$ cat src/rtl/rf_write_arbiter.sv
// rf_write_arbiter
// Two-port write arbiter in front of a single register-file write port.
// Port 0 (ALU writeback) and port 1 (load writeback) request writes. A
// round-robin grant picks between them when both ask at once. A granted
// write is held on write_en/write_addr/write_data until the register file
// returns reg_ack. The granted port then gets a one-cycle ack. A write to
// register 0 is discarded, because r0 is hardwired zero. It still acks,
// but the register file never sees it.
//
// Ports
//   clk, reset          clock, asynchronous active-high reset
//   req0/addr0/data0    write request from port 0
//   ack0                one-cycle completion pulse to port 0
//   req1/addr1/data1    write request from port 1
//   ack1                one-cycle completion pulse to port 1
//   write_en            register-file write strobe
//   write_addr          register-file write address
//   write_data          register-file write data
//   reg_ack             register file has committed the write
//   busy                high whenever the arbiter is not idle
//   write_count         number of committed register-file writes (wraps)
module rf_write_arbiter #(
  parameter int NUM_REGS = 16,
  parameter int DATA_W   = 16
) (
  input  logic                        clk,
  input  logic                        reset,
  input  logic                        req0,
  input  logic [$clog2(NUM_REGS)-1:0] addr0,
  input  logic [DATA_W-1:0]           data0,
  output logic                        ack0,
  input  logic                        req1,
  input  logic [$clog2(NUM_REGS)-1:0] addr1,
  input  logic [DATA_W-1:0]           data1,
  output logic                        ack1,
  output logic                        write_en,
  output logic [$clog2(NUM_REGS)-1:0] write_addr,
  output logic [DATA_W-1:0]           write_data,
  input  logic                        reg_ack,
  output logic                        busy,
  output logic [15:0]                 write_count
);

  localparam int ADDR_W = $clog2(NUM_REGS);

  typedef enum logic [1:0] {
    IDLE  = 2'd0,
    WRITE = 2'd1,
    DONE  = 2'd2
  } state_t;

  state_t state;
  state_t next_state;

  logic              last_grant;
  logic              held_port;
  logic              mask_valid;
  logic              eff_req0;
  logic              eff_req1;
  logic              grant_valid;
  logic              grant_sel;
  logic              commit;
  logic [ADDR_W-1:0] sel_addr;
  logic [DATA_W-1:0] sel_data;

  // State register.
  always_ff @(posedge clk or posedge reset) begin
    if (reset) begin
      state <= IDLE;
    end else begin
      state <= next_state;
    end
  end

  // Next-state and grant logic.
  // For the single IDLE cycle after DONE, the port that was just acked is
  // masked. Its requester may still be dropping req, and a stale req must
  // not be granted a second time.
  always_comb begin
    next_state  = state;
    grant_valid = 1'b0;
    grant_sel   = 1'b0;
    commit      = 1'b0;
    ack0        = 1'b0;
    ack1        = 1'b0;
    eff_req0    = req0 && !(mask_valid && !held_port);
    eff_req1    = req1 && !(mask_valid && held_port);

    case (state)
      IDLE: begin
        if (eff_req0 && eff_req1) begin
          grant_valid = 1'b1;
          grant_sel   = ~last_grant;
        end else if (eff_req0) begin
          grant_valid = 1'b1;
          grant_sel   = 1'b0;
        end else if (eff_req1) begin
          grant_valid = 1'b1;
          grant_sel   = 1'b1;
        end
      end
      WRITE: begin
        if (reg_ack) begin
          commit     = 1'b1;
          next_state = DONE;
        end
      end
      DONE: begin
        ack0       = ~held_port;
        ack1       = held_port;
        next_state = IDLE;
      end
      default: next_state = IDLE;
    endcase

    sel_addr = grant_sel ? addr1 : addr0;
    sel_data = grant_sel ? data1 : data0;

    if (grant_valid) begin
      next_state = (sel_addr != '0) ? WRITE : DONE;
    end
  end

  // Datapath and bookkeeping registers.
  // Nothing touches write_addr/write_data on a grant to r0, so the last real
  // write stays on the bus while write_en is low.
  always_ff @(posedge clk or posedge reset) begin
    if (reset) begin
      last_grant  <= 1'b1;
      held_port   <= 1'b0;
      mask_valid  <= 1'b0;
      write_en    <= 1'b0;
      write_addr  <= '0;
      write_data  <= '0;
      write_count <= '0;
    end else begin
      mask_valid <= (state == DONE);
      if (grant_valid) begin
        last_grant <= grant_sel;
        held_port  <= grant_sel;
        if (sel_addr != '0) begin
          write_en   <= 1'b1;
          write_addr <= sel_addr;
          write_data <= sel_data;
        end
      end
      if (commit) begin
        write_en    <= 1'b0;
        write_count <= write_count + 16'd1;
      end
    end
  end

  assign busy = (state != IDLE);

endmodule

$ cat config.mk
export PLATFORM = asap7
export DESIGN_NAME = rf_write_arbiter
export DESIGN_NICKNAME = d
export VERILOG_FILES = /design/src/rtl/rf_write_arbiter.sv
export SDC_FILE = /design/constraint.sdc
export NUM_CORES = 1
export LEC_CHECK = 0
export ABC_CLOCK_PERIOD_IN_PS = 270
export BUFFER_PORTS_ARGS = -buffer_cell BUFx3_ASAP7_75t_R
export CORE_ASPECT_RATIO = 1.5
export CORE_MARGIN = 1.5
export CORE_UTILIZATION = 35
export CORNER = BC
export CTS_BUF_LIST = BUFx4_ASAP7_75t_R
export DETAILED_ROUTE_END_ITERATION = 8
export PLACE_DENSITY = 0.62
export SYNTH_ARGS = -nofsm -noshare
export SYNTH_HDL_FRONTEND = slang
export SYNTH_SLANG_ARGS = --single-unit
$ cat constraint.sdc
# times in ps, capacitances in fF
create_clock -name clk -period 270 [get_ports clk]
set_input_delay 13.5 -clock clk [delete_from_list [all_inputs] [get_ports clk]]
set_output_delay 13.5 -clock clk [all_outputs]
set_load 2 [all_outputs]
$ cat asap7_excerpts/config.mk
# From asap7/config.mk (excerpt)
# A value set with ?= is a default, which the design's own settings replace.
export DONT_USE_CELLS          = *x1p*_ASAP7* *xp*_ASAP7*
export DONT_USE_CELLS          += SDF* ICG*
export PLACE_DENSITY ?= 0.60
export MIN_ROUTING_LAYER       ?= M2
export MIN_CLK_ROUTING_LAYER   ?= M4
export MAX_ROUTING_LAYER       ?= M7
$ cat asap7_excerpts/tech.lef
# From asap7/lef/asap7_tech_1x_201209.lef (excerpt)
LAYER M2
  TYPE ROUTING ;
  DIRECTION HORIZONTAL ;
  WIDTH 0.018 ;
  PITCH 0.045 0.036 ;
END M2
LAYER M3
  TYPE ROUTING ;
  DIRECTION VERTICAL ;
  PITCH 0.036 ;
  WIDTH 0.018 ;
END M3
LAYER M4
  TYPE ROUTING ;
  DIRECTION HORIZONTAL ;
  PITCH 0.048 ;
  WIDTH 0.024 ;
END M4
LAYER M5
  TYPE ROUTING ;
  DIRECTION VERTICAL ;
  PITCH 0.048 ;
  WIDTH 0.024 ;
END M5
LAYER M6
  TYPE ROUTING ;
  DIRECTION HORIZONTAL ;
  PITCH 0.064 ;
  WIDTH 0.032 ;
END M6
LAYER M7
  TYPE ROUTING ;
  DIRECTION VERTICAL ;
  PITCH 0.064 ;
  WIDTH 0.032 ;
  TYPE ROUTING ;
  DIRECTION VERTICAL ;
END M7
# From asap7/lef/asap7sc7p5t_28_R_1x_220121a.lef (excerpt)
SITE asap7sc7p5t
  CLASS CORE ;
  SIZE 0.054 BY 0.270 ;
END asap7sc7p5t
$ cat asap7_excerpts/setRC.tcl
# From asap7/setRC.tcl (excerpt)
# Resistance in kohm and capacitance in fF, per um of wire. Final timing uses extracted values instead.
set_layer_rc -layer M2 -resistance 4.62311E-02 -capacitance 1.84542E-01
set_layer_rc -layer M3 -resistance 3.63251E-02 -capacitance 1.53955E-01
set_layer_rc -layer M4 -resistance 2.03083E-02 -capacitance 1.89434E-01
set_layer_rc -layer M5 -resistance 1.93005E-02 -capacitance 1.71593E-01
set_layer_rc -layer M6 -resistance 1.18619E-02 -capacitance 1.76146E-01
set_layer_rc -layer M7 -resistance 1.25311E-02 -capacitance 1.47030E-01
set_wire_rc -signal -resistance 3.23151E-02 -capacitance 1.73323E-01
set_wire_rc -clock -resistance 5.13971E-02 -capacitance 1.44549E-01
$ cat asap7_excerpts/cells.lib
/* Parts of the Liberty data used for synthesis and timing (excerpt, values as in the source).
   Cells: for some kinds of gate, the type with the most total area after synthesis of the first
   run. It also covers part of the worst setup path after layout of the first run. Delay tables are
   given for some arcs of that path, cut to the rows and columns near its slews and loads. The other
   tables are samples, cut to their first index points. Units and nominal conditions, the same in
   each file, are given once. Other cells, attributes and tables are omitted. */
/* asap7/lib/NLDM/asap7sc7p5t_AO_RVT_FF_nldm_211120.lib.gz */
library (asap7sc7p5t_AO_RVT_FF_nldm_211120) {
  delay_model : table_lookup;
  capacitive_load_unit (1,ff);
  leakage_power_unit : "1pW";
  time_unit : "1ps";
  voltage_unit : "1V";
  nom_temperature : 0;
  nom_voltage : 0.77;
  operating_conditions (PVT_0P77V_0C) {
    process : 1;
    temperature : 0;
    voltage : 0.77;
  }
  lu_table_template (delay_template_7x7_x1) {
    variable_1 : input_net_transition;
    variable_2 : total_output_net_capacitance;
  }
  power_lut_template (power_template_7x7_x1) {
    variable_1 : input_transition_time;
    variable_2 : total_output_net_capacitance;
  }
  cell (AO221x1_ASAP7_75t_R) {
    area : 0.1458;
    leakage_power () {
      value : 77.6341;
    }
    pin (Y) {
      direction : output;
      function : "(A1 * A2) + (B1 * B2) + (C)";
      internal_power () {
        related_pin : "C";
        when : "(!A1 * !A2 * !B1 * !B2)";
        rise_power (power_template_7x7_x1) {
          index_1 ("5, 10, 20");
          index_2 ("0.72, 1.44");
          values ( \
            "0.123873, 0.128835", \
            "0.120239, 0.124969", \
            "0.116455, 0.118567" \
          );
        }
      }
    }
    pin (A1) {
      direction : input;
      capacitance : 0.524398;
    }
    pin (A2) {
      direction : input;
      capacitance : 0.490212;
    }
    pin (B1) {
      direction : input;
      capacitance : 0.570435;
    }
    pin (B2) {
      direction : input;
      capacitance : 0.537586;
    }
    pin (C) {
      direction : input;
      capacitance : 0.534412;
    }
  }
  cell (AOI21x1_ASAP7_75t_R) {
    area : 0.11664;
    pin (Y) {
      direction : output;
      function : "(!A1 * !B) + (!A2 * !B)";
      timing () {
        related_pin : "A2";
        timing_sense : negative_unate;
        timing_type : combinational;
        cell_rise (delay_template_7x7_x1) {
          index_1 ("10, 20");
          index_2 ("2.88, 5.76, 11.52");
          values ( \
            "14.3608, 21.6687, 36.3202", \
            "16.7629, 24.143, 38.7732" \
          );
        }
      }
    }
    pin (A1) {
      direction : input;
      capacitance : 1.23979;
    }
    pin (A2) {
      direction : input;
      capacitance : 1.08977;
    }
    pin (B) {
      direction : input;
      capacitance : 1.24162;
    }
  }
}
/* asap7/lib/NLDM/asap7sc7p5t_INVBUF_RVT_FF_nldm_220122.lib.gz */
library (asap7sc7p5t_INVBUF_RVT_FF_nldm_211120) {
  lu_table_template (delay_template_7x7_x1) {
    variable_1 : input_net_transition;
    variable_2 : total_output_net_capacitance;
  }
  cell (BUFx3_ASAP7_75t_R) {
    area : 0.08748;
    pin (Y) {
      direction : output;
      function : "A";
      timing () {
        related_pin : "A";
        timing_sense : positive_unate;
        timing_type : combinational;
        cell_rise (delay_template_7x7_x1) {
          index_1 ("20, 40");
          index_2 ("5.76, 11.52, 23.04");
          values ( \
            "20.3944, 25.6585, 35.9459", \
            "24.0605, 29.4169, 39.6587" \
          );
        }
      }
    }
    pin (A) {
      direction : input;
      capacitance : 0.693513;
    }
  }
  cell (BUFx6f_ASAP7_75t_R) {
    area : 0.1458;
    pin (Y) {
      direction : output;
      function : "A";
      timing () {
        related_pin : "A";
        timing_sense : positive_unate;
        timing_type : combinational;
        cell_rise (delay_template_7x7_x1) {
          index_1 ("40, 80, 160");
          index_2 ("11.52, 23.04, 46.08");
          values ( \
            "23.5191, 28.9429, 39.4394", \
            "28.2278, 33.6601, 44.03", \
            "34.1025, 39.6278, 50.11" \
          );
        }
      }
    }
    pin (A) {
      direction : input;
      capacitance : 1.33316;
    }
  }
  cell (INVx1_ASAP7_75t_R) {
    area : 0.04374;
    leakage_power () {
      value : 32.6162;
    }
    pin (Y) {
      direction : output;
      function : "!A";
    }
    pin (A) {
      direction : input;
      capacitance : 0.683716;
    }
  }
}
/* asap7/lib/NLDM/asap7sc7p5t_OA_RVT_FF_nldm_211120.lib.gz */
library (asap7sc7p5t_OA_RVT_FF_nldm_211120) {
  lu_table_template (delay_template_7x7_x1) {
    variable_1 : input_net_transition;
    variable_2 : total_output_net_capacitance;
  }
  cell (OA21x2_ASAP7_75t_R) {
    area : 0.10206;
    leakage_power () {
      value : 118.393;
    }
    pin (Y) {
      direction : output;
      function : "(A1 * B) + (A2 * B)";
      timing () {
        related_pin : "A2";
        timing_sense : positive_unate;
        timing_type : combinational;
        cell_rise (delay_template_7x7_x1) {
          index_1 ("10, 20, 40");
          index_2 ("1.44, 2.88");
          values ( \
            "16.5926, 19.1316", \
            "19.3188, 21.8512", \
            "23.0486, 25.6471" \
          );
        }
      }
    }
    pin (A1) {
      direction : input;
      capacitance : 0.618357;
    }
    pin (A2) {
      direction : input;
      capacitance : 0.64849;
    }
    pin (B) {
      direction : input;
      capacitance : 0.636321;
    }
  }
}
/* asap7/lib/NLDM/asap7sc7p5t_SIMPLE_RVT_FF_nldm_211120.lib.gz */
library (asap7sc7p5t_SIMPLE_RVT_FF_nldm_250407) {
  lu_table_template (delay_template_7x7) {
    variable_1 : input_net_transition;
    variable_2 : total_output_net_capacitance;
  }
  cell (NAND2x2_ASAP7_75t_R) {
    area : 0.1458;
    pin (Y) {
      direction : output;
      function : "(!A) + (!B)";
      timing () {
        related_pin : "B";
        timing_sense : negative_unate;
        timing_type : combinational;
        cell_rise (delay_template_7x7) {
          index_1 ("40, 80");
          index_2 ("1.44, 2.88");
          values ( \
            "13.4707, 17.103", \
            "18.4065, 23.1983" \
          );
        }
      }
    }
    pin (A) {
      direction : input;
      capacitance : 2.09909;
    }
    pin (B) {
      direction : input;
      capacitance : 2.22176;
    }
  }
  cell (OR2x2_ASAP7_75t_R) {
    area : 0.08748;
    pin (Y) {
      direction : output;
      function : "(A) + (B)";
      timing () {
        related_pin : "B";
        timing_sense : positive_unate;
        timing_type : combinational;
        cell_rise (delay_template_7x7) {
          index_1 ("10, 20, 40");
          index_2 ("5.76, 11.52");
          values ( \
            "21.5341, 29.3215", \
            "24.3099, 32.0981", \
            "28.3038, 36.1642" \
          );
        }
      }
    }
    pin (A) {
      direction : input;
      capacitance : 0.574119;
    }
    pin (B) {
      direction : input;
      capacitance : 0.572042;
    }
  }
}
/* asap7/lib/NLDM/asap7sc7p5t_SEQ_RVT_FF_nldm_220123.lib */
library (asap7sc7p5t_SEQ_RVT_FF_nldm_220123) {
  lu_table_template (delay_template_7x7) {
    variable_1 : input_net_transition;
    variable_2 : total_output_net_capacitance;
  }
  power_lut_template (passive_power_template_7x1) {
    variable_1 : input_transition_time;
  }
  cell (DFFASRHQNx1_ASAP7_75t_R) {
    area : 0.37908;
    leakage_power () {
      value : 190.671;
    }
    pin (QN) {
      direction : output;
      function : "IQN";
      timing () {
        related_pin : "CLK";
        timing_sense : non_unate;
        timing_type : rising_edge;
        cell_fall (delay_template_7x7) {
          index_1 ("10, 20");
          index_2 ("5.76, 11.52");
          values ( \
            "57.9249, 73.4601", \
            "60.73, 76.2625" \
          );
        }
      }
    }
    pin (CLK) {
      direction : input;
      capacitance : 0.503152;
      internal_power () {
        when : "(!D * !RESETN * !SETN * !QN)";
        rise_power (passive_power_template_7x1) {
          index_1 ("5, 10, 20");
          values ( \
            "0.3345, 0.32966, 0.324972" \
          );
        }
      }
    }
    pin (D) {
      direction : input;
      capacitance : 0.623429;
    }
    pin (RESETN) {
      direction : input;
      capacitance : 0.802909;
    }
    pin (SETN) {
      direction : input;
      capacitance : 1.16446;
    }
    ff (IQN,IQNN) {
      clear : "!SETN";
      clocked_on : "CLK";
      next_state : "!D";
      preset : "!RESETN";
    }
  }
}
**Use of the excerpt's cells after synthesis of the first run**

Instances and area:

| cell | count | area of all instances (µm²) |
|---|---|---|
| DFFASRHQNx1 | 42 | 15.921 |
| AO221x1 | 16 | 2.333 |
| INVx1 | 47 | 2.056 |
| OA21x2 | 18 | 1.837 |
| AOI21x1 | 5 | 0.583 |
| BUFx3 | 4 | 0.350 |
| OR2x2 | 4 | 0.350 |
| NAND2x2 | 1 | 0.146 |
| other types (22) | 108 | 11.154 |
| total | 245 | 34.730 |

**Slew, load and delay along the final worst setup path of the first run**

Loads are pin plus wire capacitance. Wire resistance can move a delay away from a plain table lookup.

- Path kind: register to register
- Clock arrival at the launching flip-flop: 42.4 ps

Arc by arc:

| cell | arc | edges | input wire delay (ps) | slew at the input (ps) | load (fF) | arc delay (ps) | output arrival (ps) |
|---|---|---|---|---|---|---|---|
| DFFASRHQNx1 | CLK->QN | rise->fall | 0.0 | 18.5 | 5.78 | 60.1 | 102.5 |
| NAND2x2 | B->Y | fall->rise | 0.6 | 41.8 | 2.20 | 15.6 | 118.6 |
| OR2x2 | B->Y | rise->rise | 0.1 | 17.5 | 7.23 | 25.0 | 143.8 |
| BUFx3 | A->Y | rise->rise | 1.6 | 26.3 | 7.85 | 23.2 | 168.6 |
| OAI21x1 | A2->Y | rise->fall | 0.6 | 19.8 | 1.96 | 11.3 | 180.4 |
| AOI21x1 | A2->Y | fall->rise | 0.2 | 17.9 | 8.68 | 30.7 | 211.3 |
| BUFx6f | A->Y | rise->rise | 0.8 | 56.9 | 12.88 | 24.7 | 236.9 |
| OA21x2 | A2->Y | rise->rise | 3.8 | 21.8 | 0.67 | 18.3 | 259.0 |

- Arrival: 259.0 ps
- Required time: 299.3 ps
- Slack: 40.2 ps

==> summary.md, run 1 <==
| Metric | Value |
|---|---|
| Initial Util | a little over a third |
| DRC viols | 0 |
| Crit path max fanout | 16 |
| Reg-to-reg startpoint | state[1] |
| # clock sinks | 42 |
| Hold Vio Cnt, Final | 0 |
| Arrival time at the worst endpoint | between 200 and 300 ps |
| First-pass GRT wire length | 1330 um |
| Startpoint types | flip-flop |
| M2 WL | between 200 and 300 um |
| Pin count of the biggest net entering global routing | 23 |
| ANT nets after route | 0 |
| Die height | between 15 and 20 um |
| PwrDens | just under 30,000 nW/um2 |
| Fin worst setup slack | around 40 ps |
| Yosys warns | 1 |
| DP HPWL | 673 um |
| Critical setup path kind | reg2reg |
| Worst slew pin tran | 121 ps |
| Routed WL per cell | approximately 1.8 um |
| Post-synth top area share | 45.8% |
| Worst-Skew Late Latency | 43 ps |
| Area contributors post-synth | DFFASRHQNx1, AO221x1, INVx1 |
| Most common cell after layout, fill and taps aside | BUFx3 |
| Total power | around 1.4 mW |
| Worst-path clk slew | ~19 ps |
| TritonCTS clock tree | done |
| Routed WL | around 840 um |
| CTS resizes | 0 |
| Die Area | 169 um2 |
| Clock skew | between 2 and 3 ps |
| Fmax | 4350 MHz |
| Total CTS buffers | 5 |
| CP Data Required Time | about 300 ps |
| Post-CTS setup repair buffer count | 0 |
| Htree depth | 2 |
| Rel. slew slack | 62.3% |
| Hold Crit Class | in2async |
| Critical path's top delay family | compound AO/OA/AOI/OAI gates |
| Syn Area/Cell | approximately 0.14 um2 |
| Crit share post-route | 85.1% |
| Final Net Count | 430 |
| RD Place Congestion | around 0.54 |
| Element type at the critical path end | flip-flop |
| Post-layout min period | 230 ps |
| Ys flop type | DFFASRHQNx1 |
| Status | finished, final reports clean |
| Initial DRC count | about 120 |
| Unrepaired setup endpoints after global routing | false |
| Most frequent cells in the layout | BUFx3, INVx1, DFFASRHQNx1, TIEHIx1, OR3x1 |
| Fin. max-slew vios | 0 |
| Clock root buffer | BUFx4 |
| IO Port Bufs | 84 |
| Synth cell types | 30 |
| Post-Synthesis Cells | roughly 250 |
| Max IR drop VDD | roughly 5.1 mV |
| Gr usage total | between 6 and 7% |
| Avg Vias per Cell | 5.90 |
| P&R area growth vs syn | 37.8% |
| Critical Path Start | state[1] |
| Core Area | approximately 96 um2 |
| Boundary pin count | 85 |
| Final Instance Area | 47.9 um2 |
| Pleak | approximately 24 nW |
| #FFs+latches synth | 42 |
| Slowest-stage cell, CP | DFFASRHQNx1 |
| Synth Cell Area | 34.7 um2 |
| Setup TNS | 0 ps |
| Max_cap viols | 0 |
| Vias in the first global route | around 2,600 |
| Number of buffers and inverters on the critical path | 2 |
| M3 wire length | approximately 430 um |
| Routed vias | around 2,800 |
| Share of cells above drive strength 1 | between 40% and 50% |
| Dpl ws | 47.7 ps |
| Drt pass-1 iters | 4 |
| Post-synth top area cell | DFFASRHQNx1 |
| Async SR Flop Fraction | 100% |
| Sequential area share after synthesis | 45.8% |
| M4 wire length | between 70 and 80 um |
| Placed cell area | approximately 46 um2 |
| Hold slack | ~0.057 ps |
| CTS Buffer Depth | 2 |
| Critical-path cell list | NAND2x2 -> OR2x2 -> BUFx3 -> OAI21x1 -> AOI21x1 -> BUFx6f -> OA21x2 |
| Row count | 44 |
| Ant. Diodes | 0 |
| Setup violations, final | 0 |
| Gr ovfl total | 0 |
| CP peak stage delay | around 60 ps |
| Die width | 11.1 um |
-- metal layers --
layer  up-vias  track usage, %  part of all wire [%]
M1        1071               -                     -
M2        1465            12.3                    34
M3         199            12.7                    50
M4          63            1.95                   8.4
M5           0            3.03                   7.1
M6           0               0                     0
M7           -               0                     0
-- worst reg2reg max path, stage by stage, from the launching register on --
cell and delay (ps):
DFFASRHQNx1 60, NAND2x2 16, OR2x2 25, BUFx3 25, OAI21x1 12, AOI21x1 31
BUFx6f 26, OA21x2 22
-- flip-flops by register name (all words and copies together) (netlist names) --
| name | cells |
|---|---|
| write_addr | 4 |
| last_grant | 1 |
| held_port | 1 |
| write_en | 1 |
| mask_valid | 1 |
| write_count | 16 |
| state | 2 |
| write_data | 16 |
-- synth_stat cells, drive strengths merged, types with 3 or more instances --
cell type	instances
AO221	16
AO21	19
NOR2	4
INV	47
XNOR2	13
BUF	14
AND2	6
AND3	9
AOI21	5
OR5	3
OAI21	3
OAI22	4
NAND2	3
OR2	4
OA21	18
OR4	6
OR3	24
DFFASRHQN	42
-- metrics by stage --
stage	std cells	utilization, %
finish	474	49.7
global route	474	49.7
floorplan	286	-
global placement	452	47.9
CTS	474	49.7
detailed placement	452	47.9
-- what timing repair did --
action,4_1_cts,5_1_grt
setup endpoints to repair,0,0
hold buffers,14,0
hold endpoints to repair,18,0
-- kinds of logic (layout without fill, tap and decap cells) --
family | count (synthesis) | count (layout) | share of synthesized area, %
other cells | 1 | 42 | 0.126
flops | 42 | 42 | 45.8
compound gates | 68 | 68 | 22.8
simple gates | 60 | 60 | 16.1
buf+inv | 61 | 161 | 9.03
xor+xnor | 13 | 13 | 6.09
-- where the power goes --
group	leakage (nW)	total [mW]	internal, mW	switching, mW
clock	0.522	0.131	0.0556	0.0750
combinational	18.2	0.804	0.412	0.392
sequential	5.03	0.455	0.382	0.0730
-- path summary, 6_finish.rpt --
check | endpoint | slack, ps | depth (start not counted)
worst min-delay path | write_data[1] | 0.06 | 3
worst max register to register | write_data[4] | 40 | 7
worst max-delay path | write_data[4] | 40 | 7
worst min register to register | write_addr[0] | 38 | 1
min in group clk | write_addr[0] | 5 | 5
max in group asynchronous | write_count[12] | 208 | 4
-- area by class of cell --
class / count / area, um2
Multi-Input combinational cell: 141 / 15.6
Timing Repair Buffer: 106 / 9.13
Tie cell: 42 / 1.84
Tap cell: 88 / 2.57
Inverter: 47 / 2.06
Clock buffer: 6 / 0.612
Fill cell: 543 / 48.4
Clock inverter: 2 / 0.117
Sequential cell: 42 / 15.9
Note: power is estimated with default switching activity, not from simulation.
==> run 2: changes to the inputs <==
--- a/config.mk
+++ b/config.mk
@@ -7,13 +7,15 @@
 export LEC_CHECK = 0
 export ABC_CLOCK_PERIOD_IN_PS = 270
 export BUFFER_PORTS_ARGS = -buffer_cell BUFx3_ASAP7_75t_R
+export CELL_PAD_IN_SITES_DETAIL_PLACEMENT = 0
+export CELL_PAD_IN_SITES_GLOBAL_PLACEMENT = 1
 export CORE_ASPECT_RATIO = 1.5
 export CORE_MARGIN = 1.5
 export CORE_UTILIZATION = 35
 export CORNER = BC
 export CTS_BUF_LIST = BUFx4_ASAP7_75t_R
 export DETAILED_ROUTE_END_ITERATION = 8
-export PLACE_DENSITY = 0.62
+export PLACE_DENSITY = 0.75
 export SYNTH_ARGS = -nofsm -noshare
 export SYNTH_HDL_FRONTEND = slang
 export SYNTH_SLANG_ARGS = --single-unit
==> summary.md, run 2 (same netlist as run 1, synthesis figures left out) <==
| Metric | Value |
|---|---|
| Worst R2R End | write_data[1] |
| Most common cell after layout, fill and taps aside | BUFx3 |
| First-pass GRT wire length | approximately 1300 um |
| Arrival time at the worst endpoint | 266 ps |
| Ant. Diodes | 0 |
| Boundary pin count | 85 |
| Post-CTS setup repair buffer count | 0 |
| Most frequent cells in the layout | BUFx3, INVx1, DFFASRHQNx1, TIEHIx1, OR3x1 |
| Die height | 15.2 um |
| Share of cells above drive strength 1 | approximately two fifths |
| Pin count of the biggest net entering global routing | between 40 and 50 |
| Post-layout util | between 40% and 50% |
| Setup slack, reg-to-reg | around 34 ps |
| Routed WL | between 800 and 900 um |
| Post-layout min period | between 200 and 250 ps |
| Drt pass-1 iters | 4 |
| Fin. max-slew vios | 0 |
| Worst-Skew Late Latency | around 42 ps |
| Core Area | between 90 and 100 um2 |
| Startpoint types | flip-flop |
| Critical setup path kind | reg2reg |
| Hold_buf cts | 14 |
| Setup violations, final | 0 |
| Total CTS buffers | 5 |
| Fmax | 4240 MHz |
| Status | finished, final reports clean |
| Routed vias | 2,750 |
| Gr usage total | under 10% |
| RD Place Congestion | ~0.51 |
| Worst slew pin tran | ~120 ps |
| Element type at the critical path end | flip-flop |
| Die width | around 11 um |
| ANT nets after route | 0 |
| Reg-to-reg startpoint | state[1] |
| Final Net Count | approximately 430 |
| Biggest regs | write_count (16), write_data (16), write_addr (4) |
| Max_cap viols | 0 |
| IO Port Bufs | 84 |
| CP Data Required Time | between 200 and 300 ps |
| M3 wire length | a little over 400 um |
| Hold Vio Cnt, Final | 0 |
| Routed WL per cell | between 1.5 and 2 um |
| Unrepaired setup endpoints after global routing | false |
| Hold Crit Class | in2async |
| Rel. slew slack | 64.0% |
| CTS Buffer Depth | 2 |
| Vias in the first global route | ~2,600 |
| TritonCTS clock tree | done |
| Hold slack | ~1.1 ps |
| Worst-path clk slew | around 19 ps |
| Total power | about 1.4 mW |
| M2 WL | 301 um |
| Setup TNS | 0 ps |
| R2R cell count | 6 |
| DP HPWL | ~650 um |
| DRC viols | 0 |
| Pleak | between 20 and 25 nW |
| CTS resizes | 0 |
| Die Area | 169 um2 |
| P&R area growth vs syn | 37.3% |
| Max IR drop VDD | 5.48 mV |
| Crit path max fanout | 18 |
| Htree depth | 2 |
| Initial Util | 36.1% |
| Initial DRC count | between 60 and 70 |
| Clock root buffer | BUFx4 |
| PwrDens | just under 30,000 nW/um2 |
| # clock sinks | 42 |
| Row count | 44 |
| Clock skew | about 2.1 ps |
| M4 wire length | about 72 um |
| Gr ovfl total | 0 |
| Avg Vias per Cell | between 5 and 6 |
| Crit share post-route | a little under 90% |
## run 2: cell types whose count changed in the layout (fill, tap and decap cells not counted)
| cell | change |
|---|---|
| BUFx3 | -2 |
| INVx4 | +1 |
| BUFx4 | -1 |
## run 2: critical path, cell delays in order (launching register included)
cell         delay, ps
DFFASRHQNx1         60
NAND2x2             11
OR2x2               34
OR3x2               48
AOI21x1             15
BUFx3               25
OA21x2              20
## run 2: worst max-delay path by stage
stage | startpoint | endpoint | slack [ps] | depth (start not counted)
4_1_cts | state[1] | write_data[12] | 38 | 6
3_3_place_gp | state[1] | write_data[12] | 44 | 6
5_1_grt | state[1] | write_data[1] | 26 | 6
3_5_place_dp | state[1] | write_data[12] | 42 | 6
6_report | state[1] | write_data[1] | 34 | 6
2_1_floorplan | state[1] | write_count[15] | 57 | 5
## run 2: stage by stage
step | std cells | setup slack [ps] | instance area (um2)
floorplan | 286 | 57.4 | 36.5
global placement | 450 | 44.0 | 45.9
detailed placement | 450 | 41.6 | 45.9
CTS | 472 | 37.8 | 47.7
global route | 472 | 26.0 | 47.7
finish | 472 | 34.0 | 47.7
## run 2: area by class of cell
type,count,area [um2]
Sequential cell,42,15.9
Multi-Input combinational cell,141,15.6
Inverter,47,2.06
Fill cell,561,48.6
Timing Repair Buffer,104,8.95
Clock buffer,5,0.510
Tap cell,88,2.57
Clock inverter,3,0.204
Tie cell,42,1.84
## run 2: metal layers
layer / global-route usage [%] / up-vias / share of wire, %
M7: 0 / - / 0
M6: 0 / 0 / 0
M5: 3.03 / 2 / 6.9
M4: 2.02 / 54 / 8.6
M3: 12.3 / 150 / 48
M2: 12.5 / 1478 / 36
M1: - / 1066 / -
## run 2: power breakdown
group / total (mW) / internal [mW] / switching, mW / leakage (nW)
registers: 0.456 / 0.382 / 0.0742 / 5.03
logic: 0.794 / 0.406 / 0.387 / 18.0
clock network: 0.129 / 0.0493 / 0.0800 / 0.511
==> run 3: changes to the inputs <==
--- a/config.mk
+++ b/config.mk
@@ -5,17 +5,18 @@
 export SDC_FILE = /design/constraint.sdc
 export NUM_CORES = 1
 export LEC_CHECK = 0
+export ABC_AREA = 1
 export ABC_CLOCK_PERIOD_IN_PS = 270
 export BUFFER_PORTS_ARGS = -buffer_cell BUFx3_ASAP7_75t_R
 export CELL_PAD_IN_SITES_DETAIL_PLACEMENT = 0
 export CELL_PAD_IN_SITES_GLOBAL_PLACEMENT = 1
 export CORE_ASPECT_RATIO = 1.5
 export CORE_MARGIN = 1.5
-export CORE_UTILIZATION = 35
+export CORE_UTILIZATION = 42
 export CORNER = BC
 export CTS_BUF_LIST = BUFx4_ASAP7_75t_R
 export DETAILED_ROUTE_END_ITERATION = 8
-export PLACE_DENSITY = 0.75
+export PLACE_DENSITY = 0.86
 export SYNTH_ARGS = -nofsm -noshare
 export SYNTH_HDL_FRONTEND = slang
 export SYNTH_SLANG_ARGS = --single-unit
==> summary.md, run 3 <==
| Metric | Value |
|---|---|
| #FFs+latches synth | 42 |
| GR Util M2 | 11.5% |
| Routed WL per cell | ~1.6 um |
| Startpoint types | flip-flop |
| First-pass GRT wire length | 1410 um |
| Placed cell area | 50.2 um2 |
| Fin. max-slew vios | 0 |
| Status | finished, final reports clean |
| Gr ovfl total | 0 |
| Gr usage total | under 10% |
| Clock skew | 3.62 ps |
| Hold Vio Cnt, Final | 0 |
| Crit share post-route | a little over 90% |
| Post-layout min period | around 250 ps |
| Final Instance Area | roughly 53 um2 |
| Die Area | about 160 um2 |
| ANT nets after route | 0 |
| DRC viols | 0 |
| Max IR drop VDD | around 7 mV |
| Worst-Skew Late Latency | around 43 ps |
| Syn Area/Cell | 0.130 um2 |
| Most frequent cell after synthesis | NAND2x1 |
| Hold Crit Class | in2reg |
| Critical setup path kind | reg2reg |
| Setup violations, final | 0 |
| R2R cell count | 10 |
| PwrDens | between 20,000 and 30,000 nW/um2 |
| Ys flop type | DFFASRHQNx1 |
| P&R area growth vs syn | 35.5% |
| Post-Synthesis Cells | ~300 |
| Setup slack, reg-to-reg | between 15 and 20 ps |
| Hold slack | around 1.6 ps |
| Total CTS buffers | 5 |
| Post-layout util | 58.0% |
| Crit path max fanout | 21 |
| TritonCTS clock tree | done |
| Hold_sp | addr1[0] |
| Synth cell types | 21 |
| Initial DRC count | 27 |
| Ant. Diodes | 0 |
| # clock sinks | 42 |
| Setup TNS | 0 ps |
| Routed vias | slightly below 3,000 |
| Async SR Flop Fraction | 100% |
| CTS Buffer Depth | 2 |
| WHS Endpoint | write_addr[0] |
| Clock root buffer | BUFx4 |
| Htree depth | 2 |
| Drt pass-1 iters | 2 |
| Sequential area share after synthesis | just over 40% |
| Post-synth top cells | NAND2x1, INVx1, DFFASRHQNx1 |
| Min-Delay Path Depth | 5 |
| Fmax | roughly 4000 MHz |
| M3 Usage GRT | 15.6% |
| Post-synth top area cell | DFFASRHQNx1 |
| IO Port Bufs | 84 |
| Initial Util | 42.8% |
| Boundary pin count | between 80 and 90 |
| CTS resizes | 0 |
| Post-CTS setup repair buffer count | 0 |
| Unrepaired setup endpoints after global routing | false |
| Post-synth top area share | between 40% and 50% |
| GR Util M4 | ~1.9% |
| RD Place Congestion | approximately 0.53 |
| Most common cell after layout, fill and taps aside | BUFx3 |
| Worst R2R End | write_data[14] |
| Biggest regs | write_count (16), write_data (16), write_addr (4) |
| Row count | 43 |
| Routed WL | about 860 um |
| Die height | approximately 15 um |
| Rel. slew slack | approximately two thirds |
| Yosys warns | 1 |
| Worst-path clk slew | around 20 ps |
| Pin count of the biggest net entering global routing | 27 |
| Max_cap viols | 0 |
| Pleak | ~28 nW |
| Share of cells above drive strength 1 | 32.6% |
| Synth Cell Area | just under 40 um2 |
| DP HPWL | 702 um |
| Avg Vias per Cell | about 5.4 |
| CP Data Required Time | 299 ps |
| Element type at the critical path end | flip-flop |
| Area contributors post-synth | DFFASRHQNx1, NAND2x1, INVx1 |
| Vias in the first global route | about 3,000 |
| Arrival time at the worst endpoint | 281 ps |
| Die width | 10.9 um |
| Most frequent cells in the layout | BUFx3, NAND2x1, INVx1 |
| Final Net Count | between 400 and 500 |
| Gr busiest metal | M3 |
| Core Area | a little over 90 um2 |
| Reg-to-reg startpoint | mask_valid |
| Worst slew pin tran | between 100 and 150 ps |
-- run 3: changes by cell type after synthesis, sizes merged, moves of 6 or more --
cell / previous run / this run
NAND2: 3 / 73
OR3: 24 / 0
AO221: 16 / 0
OA21: 18 / 2
AND3: 9 / 24
INV: 47 / 62
OAI21: 3 / 17
XNOR2: 13 / 0
NAND3: 0 / 12
XOR2: 0 / 10
NOR2: 4 / 13
OR4: 6 / 0
-- run 3: worst max-delay path by stage --
stage / depth (start not counted) / end / startpoint / slack [ps]
2_1_floorplan: 10 / write_data[14] / state[0] / 36
3_3_place_gp: 10 / write_data[14] / mask_valid / 29
3_5_place_dp: 10 / write_data[14] / held_port / 26
4_1_cts: 10 / write_data[14] / mask_valid / 21
5_1_grt: 10 / write_data[14] / mask_valid / 10
6_report: 10 / write_data[14] / mask_valid / 17
-- run 3: per-layer routing --
layer  up-vias  routed length (um)
M1        1177                   -
M2        1541                 256
M3         137                 466
M4          57                  59
M5           0                  77
M6           0                   0
M7           -                   0
-- run 3: repair_timing --
action                     in CTS  in global routing
hold buffers                   25                  0
hold endpoints to repair       38                  0
setup endpoints to repair       0                  0
-- run 3: area by class of cell --
type / instances / area [um2]
clock buffers: 5 / 0.510
clock inverters: 3 / 0.190
fillers: 562 / 38.2
inverters: 62 / 2.78
multi-input cells: 185 / 19.2
flip-flops and latches: 42 / 15.9
well taps: 86 / 2.51
tie cells: 42 / 1.84
repair buffers: 115 / 9.81
-- run 3: critical path, stage by stage (launching register included) --
cell	delay, ps
DFFASRHQNx1	54
OAI21x1	25
NOR2x2	31
INVx6	17
OAI21x1	10
NAND2x1	15
NOR2x1	16
AOI21x1	12
BUFx6f	24
NAND2x1	14
NAND2x2	9
-- run 3: power by group --
part / internal (mW) / switching [mW]
clock: 0.0489 / 0.0785
combinational: 0.339 / 0.451
sequential: 0.347 / 0.0612
total: 0.736 / 0.591
-- run 3: stage by stage --
step                      std cells  worst slack [ps]  total power [mW]
after floorplan                 340              35.7              1.01
after global placement          507              28.8              1.19
after detailed placement        507              26.4              1.20
after CTS                       540              20.6              1.34
after global routing            540              10.0              1.38
final                           540              17.4              1.33
-- run 3: kinds of logic (layout without fill, tap and decap cells) --
kind of cell	Yosys count	after routing	share of synthesized area [%]
xor+xnor	10	10	4.12
buf+inv	71	185	9.71
simple gates	128	128	32.6
compound gates	47	47	12.5
other cells	1	42	0.112
flops	42	42	40.9
